--- config.mk ---
export PLATFORM = asap7
export DESIGN_NAME = store_buffer_flat
export DESIGN_NICKNAME = d
export VERILOG_FILES = /design/src/rtl/store_buffer_if.sv /design/src/rtl/store_buffer.sv /design/src/flat_wrapper.sv
export SDC_FILE = /design/constraint.sdc
export NUM_CORES = 1
export LEC_CHECK = 0
export BUFFER_PORTS_ARGS = -buffer_cell BUFx2_ASAP7_75t_R
export CORE_MARGIN = 1.2
export CORE_UTILIZATION = 25
export CORNER = WC
export DETAILED_ROUTE_END_ITERATION = 8
export SYNTH_ARGS = -nofsm -noshare
export SYNTH_HDL_FRONTEND = slang
export SYNTH_SLANG_ARGS = --single-unit
--- constraint.sdc ---
# times in ps, capacitances in fF
create_clock -name clk -period 1010 [get_ports clk]
set_clock_uncertainty 20 [all_clocks]
set_input_delay 101 -clock clk [delete_from_list [all_inputs] [get_ports clk]]
set_output_delay 101 -clock clk [all_outputs]
set_load 0.5 [all_outputs]
--- src/rtl/store_buffer_if.sv ---
// CPU data-port and memory-port signal bundle for the store buffer.
// slave = buffer side, master = CPU plus memory side.
interface store_buffer_if #(
  parameter int n     = 16,
  parameter int DEPTH = 4
);
  localparam int CW = $clog2(DEPTH) + 1;

  logic          cpu_memwrite;
  logic          cpu_memread;
  logic [n-1:0]  cpu_addr;
  logic [n-1:0]  cpu_wdata;
  logic [n-1:0]  cpu_rdata;
  logic          stall;

  logic          mem_req;
  logic          mem_we;
  logic [n-1:0]  mem_addr;
  logic [n-1:0]  mem_wdata;
  logic [n-1:0]  mem_rdata;
  logic          mem_ack;

  logic [CW-1:0] count;

  modport slave (
    input  cpu_memwrite, cpu_memread, cpu_addr, cpu_wdata, mem_rdata, mem_ack,
    output cpu_rdata, stall, mem_req, mem_we, mem_addr, mem_wdata, count
  );

  modport master (
    output cpu_memwrite, cpu_memread, cpu_addr, cpu_wdata, mem_rdata, mem_ack,
    input  cpu_rdata, stall, mem_req, mem_we, mem_addr, mem_wdata, count
  );
endinterface

--- src/rtl/store_buffer.sv ---
// Posted-write buffer: stores accepted in zero cycles, loads forwarded on hit or fetched on miss.
// Backpressure: stall on store-while-full and from a load miss until the read-data cycle.
module store_buffer #(
  parameter int n     = 16,
  parameter int DEPTH = 4
) (
  input  logic          clk,
  input  logic          reset,
  store_buffer_if.slave bus
);
  localparam int AW = $clog2(DEPTH);
  localparam int CW = AW + 1;

  typedef enum logic [1:0] {IDLE, WRITE, READ, RDONE} state_t;

  state_t        state_q, state_d;
  logic [n-1:0]  fifo_addr_q [DEPTH];
  logic [n-1:0]  fifo_addr_d [DEPTH];
  logic [n-1:0]  fifo_data_q [DEPTH];
  logic [n-1:0]  fifo_data_d [DEPTH];
  logic [AW-1:0] head_q, head_d, tail_q, tail_d;
  logic [CW-1:0] count_q, count_d;
  logic          mem_req_q, mem_req_d, mem_we_q, mem_we_d;
  logic [n-1:0]  mem_addr_q, mem_addr_d, mem_wdata_q, mem_wdata_d;
  logic [n-1:0]  rdata_q, rdata_d;

  logic          full, empty, is_store, is_load, push, pop;
  logic          hit, miss, stall_c;
  logic [n-1:0]  hit_data, rdata_c;
  logic [AW-1:0] idx;

  assign full     = (count_q == CW'(DEPTH));
  assign empty    = (count_q == '0);
  assign is_store = bus.cpu_memwrite;
  assign is_load  = bus.cpu_memread && !bus.cpu_memwrite;
  assign push     = is_store && !full;
  assign miss     = is_load && !hit;

  // Scan oldest to youngest so the last match left standing is the youngest.
  always_comb begin
    hit      = 1'b0;
    hit_data = '0;
    idx      = '0;
    for (int i = 0; i < DEPTH; i++) begin
      idx = head_q + AW'(i);
      if (CW'(i) < count_q && fifo_addr_q[idx] == bus.cpu_addr) begin
        hit      = 1'b1;
        hit_data = fifo_data_q[idx];
      end
    end
  end

  always_comb begin
    state_d     = state_q;
    mem_req_d   = mem_req_q;
    mem_we_d    = mem_we_q;
    mem_addr_d  = mem_addr_q;
    mem_wdata_d = mem_wdata_q;
    rdata_d     = rdata_q;
    pop         = 1'b0;
    stall_c     = 1'b0;
    rdata_c     = (is_load && hit) ? hit_data : '0;
    case (state_q)
      IDLE: begin
        stall_c = (is_store && full) || miss;
        if (miss) begin
          state_d     = READ;
          mem_req_d   = 1'b1;
          mem_we_d    = 1'b0;
          mem_addr_d  = bus.cpu_addr;
          mem_wdata_d = '0;
        end else if (!empty) begin
          state_d     = WRITE;
          mem_req_d   = 1'b1;
          mem_we_d    = 1'b1;
          mem_addr_d  = fifo_addr_q[head_q];
          mem_wdata_d = fifo_data_q[head_q];
        end
      end
      WRITE: begin
        stall_c = (is_store && full) || miss;
        if (bus.mem_ack) begin
          pop         = 1'b1;
          state_d     = IDLE;
          mem_req_d   = 1'b0;
          mem_we_d    = 1'b0;
          mem_addr_d  = '0;
          mem_wdata_d = '0;
        end
      end
      READ: begin
        stall_c = 1'b1;
        if (bus.mem_ack) begin
          rdata_d    = bus.mem_rdata;
          state_d    = RDONE;
          mem_req_d  = 1'b0;
          mem_addr_d = '0;
        end
      end
      RDONE: begin
        stall_c = is_store && full;
        rdata_c = rdata_q;
        state_d = IDLE;
      end
      default: state_d = IDLE;
    endcase
  end

  always_comb begin
    fifo_addr_d = fifo_addr_q;
    fifo_data_d = fifo_data_q;
    if (push) begin
      fifo_addr_d[tail_q] = bus.cpu_addr;
      fifo_data_d[tail_q] = bus.cpu_wdata;
    end
    tail_d  = tail_q + AW'(push);
    head_d  = head_q + AW'(pop);
    count_d = count_q + CW'(push) - CW'(pop);
  end

  always_ff @(posedge clk or negedge reset) begin
    if (!reset) begin
      state_q     <= IDLE;
      head_q      <= '0;
      tail_q      <= '0;
      count_q     <= '0;
      mem_req_q   <= 1'b0;
      mem_we_q    <= 1'b0;
      mem_addr_q  <= '0;
      mem_wdata_q <= '0;
      rdata_q     <= '0;
      for (int i = 0; i < DEPTH; i++) begin
        fifo_addr_q[i] <= '0;
        fifo_data_q[i] <= '0;
      end
    end else begin
      state_q     <= state_d;
      head_q      <= head_d;
      tail_q      <= tail_d;
      count_q     <= count_d;
      mem_req_q   <= mem_req_d;
      mem_we_q    <= mem_we_d;
      mem_addr_q  <= mem_addr_d;
      mem_wdata_q <= mem_wdata_d;
      rdata_q     <= rdata_d;
      fifo_addr_q <= fifo_addr_d;
      fifo_data_q <= fifo_data_d;
    end
  end

  // Combinational outputs are forced quiet while reset is held, even if the CPU is mid-load.
  assign bus.stall     = stall_c && reset;
  assign bus.cpu_rdata = reset ? rdata_c : '0;
  assign bus.mem_req   = mem_req_q;
  assign bus.mem_we    = mem_we_q;
  assign bus.mem_addr  = mem_addr_q;
  assign bus.mem_wdata = mem_wdata_q;
  assign bus.count     = count_q;
endmodule

--- src/flat_wrapper.sv ---
// flat-port wrapper written by rule: the top's interface ports become plain ports
module store_buffer_flat 
#(
  parameter int n     = 16,
  parameter int DEPTH = 4
)
  (clk, reset, bus_cpu_memwrite, bus_cpu_memread, bus_cpu_addr, bus_cpu_wdata, bus_mem_rdata, bus_mem_ack, bus_cpu_rdata, bus_stall, bus_mem_req, bus_mem_we, bus_mem_addr, bus_mem_wdata, bus_count);
  store_buffer_if #(.n(n), .DEPTH(DEPTH)) bus_i ();
  input  logic clk;
  input  logic reset;
  input wire logic [$bits(bus_i.cpu_memwrite)-1:0] bus_cpu_memwrite;
  input wire logic [$bits(bus_i.cpu_memread)-1:0] bus_cpu_memread;
  input wire logic [$bits(bus_i.cpu_addr)-1:0] bus_cpu_addr;
  input wire logic [$bits(bus_i.cpu_wdata)-1:0] bus_cpu_wdata;
  input wire logic [$bits(bus_i.mem_rdata)-1:0] bus_mem_rdata;
  input wire logic [$bits(bus_i.mem_ack)-1:0] bus_mem_ack;
  output wire logic [$bits(bus_i.cpu_rdata)-1:0] bus_cpu_rdata;
  output wire logic [$bits(bus_i.stall)-1:0] bus_stall;
  output wire logic [$bits(bus_i.mem_req)-1:0] bus_mem_req;
  output wire logic [$bits(bus_i.mem_we)-1:0] bus_mem_we;
  output wire logic [$bits(bus_i.mem_addr)-1:0] bus_mem_addr;
  output wire logic [$bits(bus_i.mem_wdata)-1:0] bus_mem_wdata;
  output wire logic [$bits(bus_i.count)-1:0] bus_count;
  assign bus_i.cpu_memwrite = bus_cpu_memwrite;
  assign bus_i.cpu_memread = bus_cpu_memread;
  assign bus_i.cpu_addr = bus_cpu_addr;
  assign bus_i.cpu_wdata = bus_cpu_wdata;
  assign bus_i.mem_rdata = bus_mem_rdata;
  assign bus_i.mem_ack = bus_mem_ack;
  assign bus_cpu_rdata = bus_i.cpu_rdata;
  assign bus_stall = bus_i.stall;
  assign bus_mem_req = bus_i.mem_req;
  assign bus_mem_we = bus_i.mem_we;
  assign bus_mem_addr = bus_i.mem_addr;
  assign bus_mem_wdata = bus_i.mem_wdata;
  assign bus_count = bus_i.count;
  store_buffer #(.n(n), .DEPTH(DEPTH)) u_core (.clk(clk), .reset(reset), .bus(bus_i));
endmodule
; ---- After elaboration in Yosys (flattened, before gate mapping)
; Cells that the tools add are included.
[totals]
wordCells = 136
ff_bits = 187
output_inout_bits = 54
mem_count = 0
rom_bits = 0
in_bits = 53
ramBits = 0
latchBits = 0
[op_classes]
reduce_logical = 25
n_mux = 60
mul = 0
div_mod_pow = 0
eq_ne = 12
n_bitwise = 5
magnitude_cmp = 10
n_shift = 0
add_sub_neg = 7
[ops]
columns = operator, count
row1 = 16-bit two-way mux, 29
row2 = 16-bit binary-select mux with 2-bit select, 8
row3 = 64-bit bitwise mux, 2
row4 = 16-bit equality test, 4
row5 = 16-bit case mux with 2 select lines, 2
row6 = 16-bit demux with 2-bit select, 1
row7 = 3-bit >= comparator (second input constant), 5
row8 = 2-bit inverter with 3-bit output, 5
row9 = 1-bit logical AND, 11
row10 = 1-bit two-way mux, 10
row11 = 3-bit AND reduction, 3
row12 = 2-bit two-way mux, 4
row13 = 2-bit case mux with 4 select lines, 1
row14 = 1-bit by 3-bit less-than comparator with 1-bit output (first input constant), 2
row15 = 2-bit by 3-bit less-than comparator with 1-bit output (first input constant), 2
row16 = 2-bit by 1-bit adder with 2-bit output, 2
row17 = 2-bit adder (second input constant), 2
row18 = 2-bit equality test (second input constant), 2
row19 = 2-bit inequality test (second input constant), 2
row20 = 1-bit case mux with 2 select lines, 2
row21 = 2-bit nonzero test, 2
row22 = 2-bit OR reduction, 2
row23 = 3-bit by 1-bit adder with 3-bit output, 1
row24 = 3-bit equality test (second input constant), 1
row25 = other kinds (12), 14

; ---- Logic depth before layout (Yosys ltp)
[depth]
depth_word = 15
mapped_depth = 15
mapped_depth_nobuf = 10

; ---- Worst setup path before layout
; OpenSTA, ideal clock, no wires.
[synth_path]
path_kind = register -> output
startpoint = register u_core.head_q[0]
endpoint = output port bus_cpu_rdata[10]
n_path_buf = 5
path_stages_with_launch = 15
slack_ps = 161.4
required_time_ps = 889.0
arrival_time_ps = 727.6
cell_sequence = DFFASRHQNx1 BUFx6f BUFx12f BUFx6f BUFx4f OA211x2 AOI21x1 XNOR2x2 OR5x1 OR5x1 OR2x2 BUFx2 OA21x2 AO32x1 AO21x2
[synth_between]
elab_chain_len = 14
word_cells_on_any_way = 51
cone_classes = 3 x add/sub / 4 x eq/ne / 35 x mux / 4 x bitwise / 5 x reduce/logical
[synth_lines]
columns = element, line
row1 = start: declaration, store_buffer.sv:21  ; logic [AW-1:0] head_q, head_d, tail_q, tail_d;
row2 = start signal: assignment, store_buffer.sv:124  ; head_q <= '0;
row3 = start signal: assignment, store_buffer.sv:138  ; head_q <= head_d;
row4 = 2-bit by 1-bit adder with 2-bit output or 2-bit inverter with 3-bit output (tied branches), "store_buffer.sv:45, store_buffer.sv:46, store_buffer.sv:48"
row5 = 2-bit inverter with 3-bit output (implied by the code) or 16-bit binary-select mux with 2-bit select (tied branches), "store_buffer.sv:46, store_buffer.sv:48"
row6 = 16-bit binary-select mux with 2-bit select or 16-bit two-way mux (tied branches), store_buffer.sv:46  ; if (CW'(i) < count_q && fifo_addr_q[idx] == bus.cpu_addr) begin
row7 = 16-bit two-way mux (implied by the code), store_buffer.sv:46
row8 = 16-bit two-way mux (implied by the code) or 16-bit equality test (tied branches), store_buffer.sv:46
row9 = 16-bit equality test or 1-bit logical AND (tied branches), store_buffer.sv:46
row10 = 1-bit logical AND or 1-bit two-way mux (tied branches), store_buffer.sv:46
row11 = 1-bit two-way mux (3 in a row), store_buffer.sv:46
row12 = 1-bit logical AND, store_buffer.sv:62  ; rdata_c = (is_load && hit) ? hit_data : '0;
row13 = 16-bit two-way mux (*), store_buffer.sv:62
row14 = 16-bit two-way mux (*), store_buffer.sv:63  ; case (state_q)
row15 = 16-bit two-way mux (*), store_buffer.sv:153  ; assign bus.cpu_rdata = reset ? rdata_c : '0;
row16 = end: declaration, flat_wrapper.sv:17  ; output wire logic [$bits(bus_i.cpu_rdata)-1:0] bus_cpu_rdata;
; Mark *: on every way between the ends. The rest lies on a longest branch, timed or not. The select of a mux whose other input is x is not followed.

; ---- Worst setup path in the final report
[layout_path]
startpoint = register u_core.head_q[1]
endpoint = output port bus_cpu_rdata[7]
; The elaborated chain is that of the path after synthesis.

==> impl_metrics.env <==
export IMPL_grtUsageTotal=0.0693
export IMPL_dr_pass1_iters=4
export IMPL_min_path_type="in -> async"
export IMPL_grt_ovfl_total=0
export IMPL_slew_headroom=0.103
export IMPL_cts_sinks=187
export IMPL_hpwlAfterDp_um=4310
export IMPL_start_util=0.252
export IMPL_finalCritPeriodShare=0.984
export IMPL_ys_seq_area_frac=0.329
export IMPL_syn_area_per_cell_um2=0.127
export IMPL_rsz0062_at_grt="yes"
export IMPL_insertion_delay_ps=127
export IMPL_grt_pass1_vias=15100
export IMPL_ys_warn_count=1
export IMPL_drt_iter0_drc=504
export IMPL_grt_max_degree=114
export IMPL_yosysUniqueCellTypes=44
export IMPL_status="completed"
export IMPL_finalHoldViolations=0
export IMPL_synthArstFlopShare=1.00
export IMPL_fin_nets=1999
export IMPL_row_count=108
export IMPL_drv_cap=0
export IMPL_fin_area_um2=245
export IMPL_crit_fanout=17
export IMPL_fp_dieW_um=31.8
export IMPL_synth_seq_cells=187
export IMPL_hold_slack_ps=10.5
export IMPL_io_pins=107
export IMPL_crit_required_ps=889
export IMPL_totalPowerFinal_mw=1.63
export IMPL_fp_coreArea_um2=855
export IMPL_power_density_mw_per_mm2=6640
export IMPL_irDropWorstVdd_uv=2090
export IMPL_reg2regPathDepth=12
export IMPL_drive_above_1_share=0.299
export IMPL_wl_um=6010
export IMPL_dieArea_mm2=0.00101
export IMPL_diodes=0
export IMPL_cp_end_kind="output pin"
export IMPL_clk_pin_slew_ps=23
export IMPL_ys_flop_type="DFFASRHQNx1"
export IMPL_crit_arrival_ps=873
export IMPL_cts_buffer_depth=2
export IMPL_syn_inst=1695
export IMPL_route_detailed_drc=0
export IMPL_h_tree_depth=4
export IMPL_place_area_um2=231
export IMPL_worstMarginPinSlew_ps=287
export IMPL_viasPerCell=7.78
export IMPL_cts_buffers=17
export IMPL_yosys_top_cells_area="DFFASRHQNx1 33%, AO21x1 11%, NOR2x1 7.3%"
export IMPL_clock_fmax_ghz=1.01
export IMPL_yosys_area_top_type_share=0.329
export IMPL_area_growth_pct=13.7
export IMPL_die_h_um=31.8
export IMPL_worstSetupPathType="reg -> out"
export IMPL_drv_slew=0
export IMPL_synth_most_common_cell="AO21x1"
export IMPL_finalSetupViolCount=0
export IMPL_synth_area_leader_cell="DFFASRHQNx1"
export IMPL_finalCriticalPeriod_ps=994
export IMPL_wl_per_cell_um=2.70
export IMPL_p_leak_nw=2310
export IMPL_synth_commonest_cells="265 x AO21x1, 187 x DFFASRHQNx1, 179 x NOR2x1"
export IMPL_cp_start_kind="flip-flop"
export IMPL_grt_pass1_wl_um=8710
export IMPL_cts_root_buf="BUFx8"
export IMPL_num_vias=17300
export IMPL_place_gp_congestion=0.615
export IMPL_io_buffer_count=106
export IMPL_tritoncts="done"
export IMPL_syn_area_um2=216
export IMPL_fin_setup_tns_ps=0
export IMPL_final_util=0.287
export IMPL_final_antenna_net_count=0
through the flow:
| step | instances | worst slack, ps |
|---|---|---|
| 4_1_cts | 2219 | 0.774 |
| 3_5_place_dp | 2147 | 75.8 |
| 2_1_floorplan | 1881 | 161 |
| 3_3_place_gp | 2147 | 90.1 |
| 5_1_grt | 2228 | -5.92 |
| 6_report | 2228 | 16.1 |
cells by family (layout without fill, tap and decap cells):
logic type	after synthesis	count (layout)	share of synthesized area
flops	187	187	0.329
other cells	1	187	0.000203
simple gates	511	512	0.221
fa+ha+maj	1	1	0.000946
compound gates	633	634	0.314
xor+xnor	68	68	0.0506
buf+inv	294	368	0.0843
layout make-up:
cell class,count,area [µm²]
Clock buffer,18,5.51
Clock inverter,13,2.62
Fill cell,3796,610
Inverter,150,6.88
Multi-Input combinational cell,1215,127
Sequential cell,187,70.9
Tap cell,271,7.90
Tie cell,187,8.18
Timing Repair Buffer,186,16.2
Timing Repair inverter,1,0.0583
critical path, stage by stage, from the launching register on:
cell and delay, ps:
DFFASRHQNx1 108, BUFx3 44, INVx4 25, BUFx2 71, AO211x2 55, OA21x2 33
XNOR2x2 63, NOR3x1 24, OA21x2 79, AND2x2 50, OR4x1 37, AND4x2 80
AO21x2 40, BUFx2 26
report_power, final:
group          switching [mW]  internal [mW]  total (mW)
clock network          0.0832          0.101       0.184
logic                   0.530          0.531        1.06
registers              0.0887          0.292       0.381
cell usage in the layout (no fill, tap or decap), types with 5 or more instances in the layout:
cell / netlist / routed
INVx1: 149 / 148
AO221x1: 45 / 45
AO22x1: 5 / 5
BUFx5: 0 / 6
XNOR2x2: 64 / 64
NAND2x1: 118 / 117
OAI21x1: 13 / 13
OA21x2: 85 / 86
OR5x1: 12 / 12
AO21x1: 265 / 264
TIEHIx1: 1 / 187
AND3x1: 55 / 55
NOR3x1: 24 / 24
OR3x1: 14 / 14
AOI21x1: 40 / 40
AO21x2: 10 / 11
BUFx16f: 0 / 18
DFFASRHQNx1: 187 / 187
AND2x2: 63 / 62
OR4x1: 28 / 28
NOR2x1: 179 / 179
OAI22x1: 16 / 16
BUFx6f: 6 / 7
AO32x1: 16 / 16
OA211x2: 118 / 118
BUFx2: 121 / 157
OR2x2: 6 / 5
AOI211x1: 8 / 8
final timing paths:
path,end,start,slack [ps]
worst max-delay path,bus_cpu_rdata[7],u_core.head_q[1],16
worst min-delay path,u_core.head_q[0],reset,11
worst max register to register,u_core.bus.mem_wdata[5],u_core.head_q[0],145
worst min register to register,u_core.bus.mem_wdata[10],u_core.bus.mem_wdata[10],63
max in group asynchronous,u_core.fifo_addr_q[60],reset,589
min in group clk,u_core.rdata_q[8],bus_mem_rdata[8],15
registers in the layout, summed over array words and instances, names as in the netlist:
register and cells:
u_core.head_q 2, u_core.bus.mem_wdata 16, u_core.tail_q 2, u_core.fifo_addr_q 64, u_core.bus.count 3, u_core.rdata_q 16
u_core.state_q 2, u_core.bus.mem_we 1, u_core.fifo_data_q 64, u_core.bus.mem_addr 16, u_core.bus.mem_req 1
repair_timing:
item,4_1_cts,5_1_grt
pin swaps,0,12
hold buffers,35,1
setup buffers,4,4
endpoints found under the setup margin,17,16
resized for setup,17,30
gates cloned,2,4
endpoints found under the hold margin,127,3
metal layers:
metal	up-vias	global-route usage	wire length, µm
M1	6240	-	-
M2	9770	0.163	2320
M3	1169	0.138	2920
M4	159	0.0193	562
M5	0	0.0184	210
M6	0	0	0
M7	-	0	0
Power figures use the tool's default switching activity.
